<file path="config.mk">
export PLATFORM = ihp-sg13g2
export DESIGN_NAME = uart_tx_arbiter
export DESIGN_NICKNAME = d
export VERILOG_FILES = /design/src/rtl/uart_tx_arbiter.sv
export SDC_FILE = /design/constraint.sdc
export NUM_CORES = 1
export LEC_CHECK = 0
export ABC_AREA = 1
export ABC_CLOCK_PERIOD_IN_PS = 2300
export BUFFER_PORTS_ARGS = -buffer_cell sg13g2_buf_2
export CAP_MARGIN = 25
export CORE_MARGIN = 18
export CORE_UTILIZATION = 25
export CTS_BUF_LIST = sg13g2_buf_4
export DETAILED_ROUTE_END_ITERATION = 8
export PLACE_DENSITY = 0.49
export RECOVER_POWER = 100
export SLEW_MARGIN = 20
export SYNTH_ARGS = -nofsm -noshare
export SYNTH_HDL_FRONTEND = slang
export SYNTH_SLANG_ARGS = --single-unit
export TNS_END_PERCENT = 50
</file>
<file path="constraint.sdc">
create_clock -name clk -period 2.3 [get_ports clk]
set_input_delay 0.345 -clock clk [delete_from_list [all_inputs] [get_ports clk]]
set_output_delay 0.345 -clock clk [all_outputs]
set_load 0.005 [all_outputs]
</file>
<file path="src/rtl/uart_tx_arbiter.sv">
`default_nettype none
// ============================================================================
// Module      : uart_tx_arbiter
// Description : Round-robin, packet-granular arbiter that shares one UART
//               TX byte engine among NUM_REQ byte-stream requesters. A grant
//               is held until the packet's last byte has been shifted out or
//               the requester stays idle for MAX_GAP cycles mid-packet.
// Revision    : 1.0 - initial release
// ============================================================================
module uart_tx_arbiter #(
  parameter int NUM_REQ = 4,
  parameter int DATA_W  = 8,
  parameter int MAX_GAP = 64
) (
  input  logic                          clk,
  input  logic                          reset,
  input  logic [NUM_REQ-1:0]            req_valid,
  input  logic [NUM_REQ*DATA_W-1:0]     req_data,
  input  logic [NUM_REQ-1:0]            req_last,
  output logic [NUM_REQ-1:0]            req_ready,
  output logic                          tx_start,
  output logic [DATA_W-1:0]             tx_data,
  input  logic                          tx_busy,
  output logic                          grant_vld,
  output logic [$clog2(NUM_REQ)-1:0]    grant_id,
  output logic                          pkt_abort
);

  localparam int ID_W  = $clog2(NUM_REQ);
  localparam int GAP_W = (MAX_GAP > 1) ? $clog2(MAX_GAP) : 1;
  localparam logic [GAP_W-1:0] C_GAP_LAST = GAP_W'(MAX_GAP - 1);
  localparam logic [ID_W-1:0]  C_PTR_RST  = ID_W'(NUM_REQ - 1);

  typedef enum logic [1:0] {
    ST_IDLE      = 2'd0,
    ST_SEND      = 2'd1,
    ST_WAIT_ACK  = 2'd2,
    ST_WAIT_DONE = 2'd3
  } state_t;

  // Registered state
  state_t              r_state;
  logic                r_grant_vld;
  logic [ID_W-1:0]     r_grant_id;
  logic [ID_W-1:0]     r_ptr;
  logic                r_tx_start;
  logic [DATA_W-1:0]   r_tx_data;
  logic                r_last;
  logic [GAP_W-1:0]    r_gap;
  logic                r_abort;

  // Next-state values
  state_t              w_state;
  logic                w_grant_vld;
  logic [ID_W-1:0]     w_grant_id;
  logic [ID_W-1:0]     w_ptr;
  logic                w_tx_start;
  logic [DATA_W-1:0]   w_tx_data;
  logic                w_last;
  logic [GAP_W-1:0]    w_gap;
  logic                w_abort;

  // Arbitration and granted-stream views
  logic                w_arb_found;
  logic [ID_W-1:0]     w_arb_idx;
  logic [ID_W-1:0]     w_scan_idx;
  logic                w_sel_valid;
  logic                w_sel_last;
  logic [DATA_W-1:0]   w_sel_data;
  logic                w_accept;

  // Round-robin scan starting just after the last owner; the lowest offset
  // wins, so scanning from the far end and overwriting leaves the nearest.
  always_comb begin
    w_arb_found = 1'b0;
    w_arb_idx   = '0;
    w_scan_idx  = '0;
    for (int i = NUM_REQ; i >= 1; i--) begin
      w_scan_idx = ID_W'((int'(r_ptr) + i) % NUM_REQ);
      if (req_valid[w_scan_idx]) begin
        w_arb_found = 1'b1;
        w_arb_idx   = w_scan_idx;
      end
    end
  end

  // Only the owner's lines matter while a grant is held.
  always_comb begin
    w_sel_valid = req_valid[r_grant_id];
    w_sel_last  = req_last[r_grant_id];
    w_sel_data  = req_data[r_grant_id*DATA_W +: DATA_W];
    w_accept    = (r_state == ST_SEND) && w_sel_valid && !tx_busy;
  end

  // One-hot byte accept, only in SEND and only while the engine is free.
  always_comb begin
    req_ready = '0;
    if (w_accept) begin
      req_ready[r_grant_id] = 1'b1;
    end
  end

  // Next-state and registered-output logic.
  always_comb begin
    w_state     = r_state;
    w_grant_vld = r_grant_vld;
    w_grant_id  = r_grant_id;
    w_ptr       = r_ptr;
    w_tx_start  = 1'b0;
    w_tx_data   = r_tx_data;
    w_last      = r_last;
    w_gap       = r_gap;
    w_abort     = 1'b0;

    unique case (r_state)
      ST_IDLE: begin
        if (w_arb_found) begin
          w_grant_id  = w_arb_idx;
          w_grant_vld = 1'b1;
          w_gap       = '0;
          w_state     = ST_SEND;
        end
      end

      ST_SEND: begin
        if (w_accept) begin
          w_tx_data  = w_sel_data;
          w_tx_start = 1'b1;
          w_last     = w_sel_last;
          w_gap      = '0;
          w_state    = ST_WAIT_ACK;
        end else if (!w_sel_valid && !tx_busy) begin
          // Gap timer only runs while the engine could take a byte.
          if (r_gap == C_GAP_LAST) begin
            w_abort     = 1'b1;
            w_grant_vld = 1'b0;
            w_ptr       = r_grant_id;
            w_gap       = '0;
            w_state     = ST_IDLE;
          end else begin
            w_gap = r_gap + 1'b1;
          end
        end
      end

      ST_WAIT_ACK: begin
        if (tx_busy) begin
          w_state = ST_WAIT_DONE;
        end
      end

      ST_WAIT_DONE: begin
        if (!tx_busy) begin
          if (r_last) begin
            // Releasing owner becomes lowest priority next round.
            w_ptr       = r_grant_id;
            w_grant_vld = 1'b0;
            w_state     = ST_IDLE;
          end else begin
            w_state = ST_SEND;
          end
        end
      end

      default: begin
        w_state = ST_IDLE;
      end
    endcase
  end

  // State and output registers; reset wins in every state.
  always_ff @(posedge clk) begin
    if (reset) begin
      r_state     <= ST_IDLE;
      r_grant_vld <= 1'b0;
      r_grant_id  <= '0;
      r_ptr       <= C_PTR_RST;
      r_tx_start  <= 1'b0;
      r_tx_data   <= '0;
      r_last      <= 1'b0;
      r_gap       <= '0;
      r_abort     <= 1'b0;
    end else begin
      r_state     <= w_state;
      r_grant_vld <= w_grant_vld;
      r_grant_id  <= w_grant_id;
      r_ptr       <= w_ptr;
      r_tx_start  <= w_tx_start;
      r_tx_data   <= w_tx_data;
      r_last      <= w_last;
      r_gap       <= w_gap;
      r_abort     <= w_abort;
    end
  end

  assign tx_start  = r_tx_start;
  assign tx_data   = r_tx_data;
  assign grant_vld = r_grant_vld;
  assign grant_id  = r_grant_id;
  assign pkt_abort = r_abort;

endmodule
`default_nettype wire

</file>
==> key figures <==
Drt
  – Avg Vias per Cell: 5.238
  – Initial drt markers: 72
  – Post-route DRC: 0
  – Final wirelength: 6.477 mm
  – Metal4 wire length: 44 um
  – WL Metal2: 3.994 mm
  – Post-detailed-route wirelength per cell: 21.38 um
  – DR vias: 1587
  – Routed wl Metal3: 2.437 mm
  – Post-route ant nets: 0
  – Drt pass-1 iters: 4

Clocking
  – Setup bufs post-CTS: 0
  – CTS sink cnt: 24
  – Post-CTS Resized: 0
  – CTS root buf: buf_4
  – Num CTS Buffers: 5
  – Clock insertion delay at the later pin of the skew report: 0.19 ns
  – Cts hold-fix bufs: 0
  – Longest Clk Path Bufs: 2
  – CTS tree: done
  – H-tree levels: 2
  – Clock-pin slew on the worst setup and hold paths: 0.05 ns

Worst setup path
  – Critical path's slowest cell: dfrbpq_1
  – CP Max Fanout: 8
  – Buffers plus inverters on the worst setup path: 4
  – Largest stage delay on the critical path: 0.19 ns
  – WP data required: slightly below 2 ns
  – Delay-heaviest family, CP: simple AND/OR/NAND/NOR gates
  – Worst setup SP type: flip-flop
  – Worst setup EP type: primary output
  – Critical Path AT: 1.40 ns
  – CP Class: reg -> out
  – Crit path cell chain: buf_1 -> nor2_1 -> nand2_1 -> nand2_1 -> nor2_1 -> nor2_1 -> inv_2 -> buf_1 -> nor2b_1 -> buf_1

Global routing
  – Gr usage total: 0.04425
  – Vias in the first global route: 1671
  – Largest net degree at the start of global routing: 9
  – First-pass GRT wire length: 10.22 mm
  – GRT overflow: 0
  – Initial antenna violation count: 0

Timing
  – Final hold viol count: 0
  – Pins Over Slew Limit: 0
  – Fmax: 0.5732 GHz
  – RSZ-0062 raised after global routing: no
  – Max_slew headroom: 0.8996
  – Setup-failing EPs final: 0
  – Max-fanout violation count: 0
  – Tmin final: 1.745 ns
  – Worst-Margin Slew: ~0.25 ns
  – Fin crit share: 0.7586
  – Setup tns final: 0 ns
  – Worst Skew: 0.005087 ns
  – Fin Hold WS: 0.2794 ns

Die
  – Top Ports: 60
  – Core area: roughly 11000 um2
  – Die H: 142.2 um
  – Initial Util: 0.2618
  – Die ar.: 20230 um2
  – Core Rows: 27
  – Num tapcells: 0
  – DIE WIDTH: 142.2 um

Logic synthesis
  – Mean Syn Cell Area: around 13 um2
  – YS warnings: 1
  – Cell variety after synth: 28
  – Seq/Total Area, Yosys: 0.4168
  – Mapped cell area: 2821 um2
  – Register bit total from synthesis: 24
  – Cell count after synthesis: 212

Power and ir drop
  – Final Total Pwr: 1.186 mW
  – LEAKAGE: 456.4 nW
  – PwrDens: roughly 340 nW/um2
  – VDD IR-drop max: 4.369 mV

Finish
  – Share of cells above drive strength 1: 0.1815
  – # diodes: 0
  – Area delta synth->final: 24.82%
  – Most frequent cells in the layout: buf_2, nor2_1, a21oi_1
  – Fillers: 769
  – Nets: ~350
  – Commonest non-fill, non-tap cell in the layout: buf_2

Placed design
  – PortBufs: 59
  – Placer Congestion: roughly 0.53
  – DP Wirelength: about 5.5 mm

Min path
  – HP Class: in -> reg

Status
  – Outcome: completed

Run
  – Max Cap Viol: 0
synthesized netlist by cell type, drive strengths merged:
master   n  share of area
a22oi   18          0.069
nand4    2         0.0077
a21oi   30          0.096
nor2b    5          0.017
xnor2    1         0.0051
nand3b   2         0.0090
nor2    39           0.11
a21o     1         0.0045
o21ai    9          0.029
nand2b   2         0.0084
and2     1         0.0032
xor2     1         0.0051
nor3     7          0.023
buf      7          0.033
tiehi    1         0.0026
dfrbpq  24           0.42
nand2   26          0.073
inv     23          0.048
nand3   13          0.042
per-layer routing:
| metal | track usage | vias up | part of all wire |
|---|---|---|---|
| Metal1 | - | 892 | - |
| Metal3 | 0.06277 | 6 | 0.38 |
| Metal4 | 0 | 0 | 0.0068 |
| Metal5 | 0 | - | 0 |
| Metal2 | 0.1212 | 689 | 0.62 |
logic make-up (layout without fill, tap and decap cells):
| group | count (synthesis) | count (layout) | synth area share |
|---|---|---|---|
| AO/OA/AOI/OAI | 58 | 58 | 0.1992 |
| buffers and inverters | 30 | 98 | 0.08105 |
| AND/OR/NAND/NOR | 97 | 97 | 0.2901 |
| flip-flops | 24 | 24 | 0.4168 |
| XOR/XNOR | 2 | 2 | 0.01029 |
| other | 1 | 24 | 0.002573 |
through the flow:
| step | instances | util | setup WS [ns] | cell area [um2] |
|---|---|---|---|---|
| 6_report | 303 | 0.3268 | 0.5553 | 3522 |
| 2_1_floorplan | 235 | - | 1.120 | 2988 |
| 3_5_place_dp | 298 | 0.3258 | 0.8409 | 3511 |
| 5_1_grt | 303 | 0.3268 | 0.3809 | 3522 |
| 3_3_place_gp | 298 | 0.3258 | 0.8696 | 3511 |
| 4_1_cts | 303 | 0.3325 | 0.6424 | 3583 |
worst paths after layout:
check / from / endpoint / slack [ns] / cells past startpoint
min reg2reg: r_gap[5] / r_gap[5] / 0.29 / 2
max: grant_id[1] / req_ready[0] / 0.56 / 10
max reg2reg: grant_id[1] / tx_data[1] / 0.76 / 12
min: reset / r_gap[0] / 0.28 / 2
report_power, final:
group	total, mW	internal (mW)	switching (mW)
Clock	0.172	0.0803	0.0910
Combinational	0.357	0.138	0.219
Sequential	0.658	0.628	0.0292
layout make-up:
class,count,area (um2),area share
tie cells,24,174.2,0.04946
inverters,23,130.6,0.03709
clock buffers,5,72.58,0.02061
flip-flops and latches,24,1176,0.3338
repair buffers,70,584.2,0.1659
multi-input cells,157,1384,0.3931
state kept, by name (all words and copies together), names as in the netlist, 2 cells and up:
| register | count |
|---|---|
| tx_data | 8 |
| r_gap | 6 |
| grant_id | 2 |
| r_ptr | 2 |
| r_state | 2 |
Note: power is estimated with default switching activity, not from simulation.
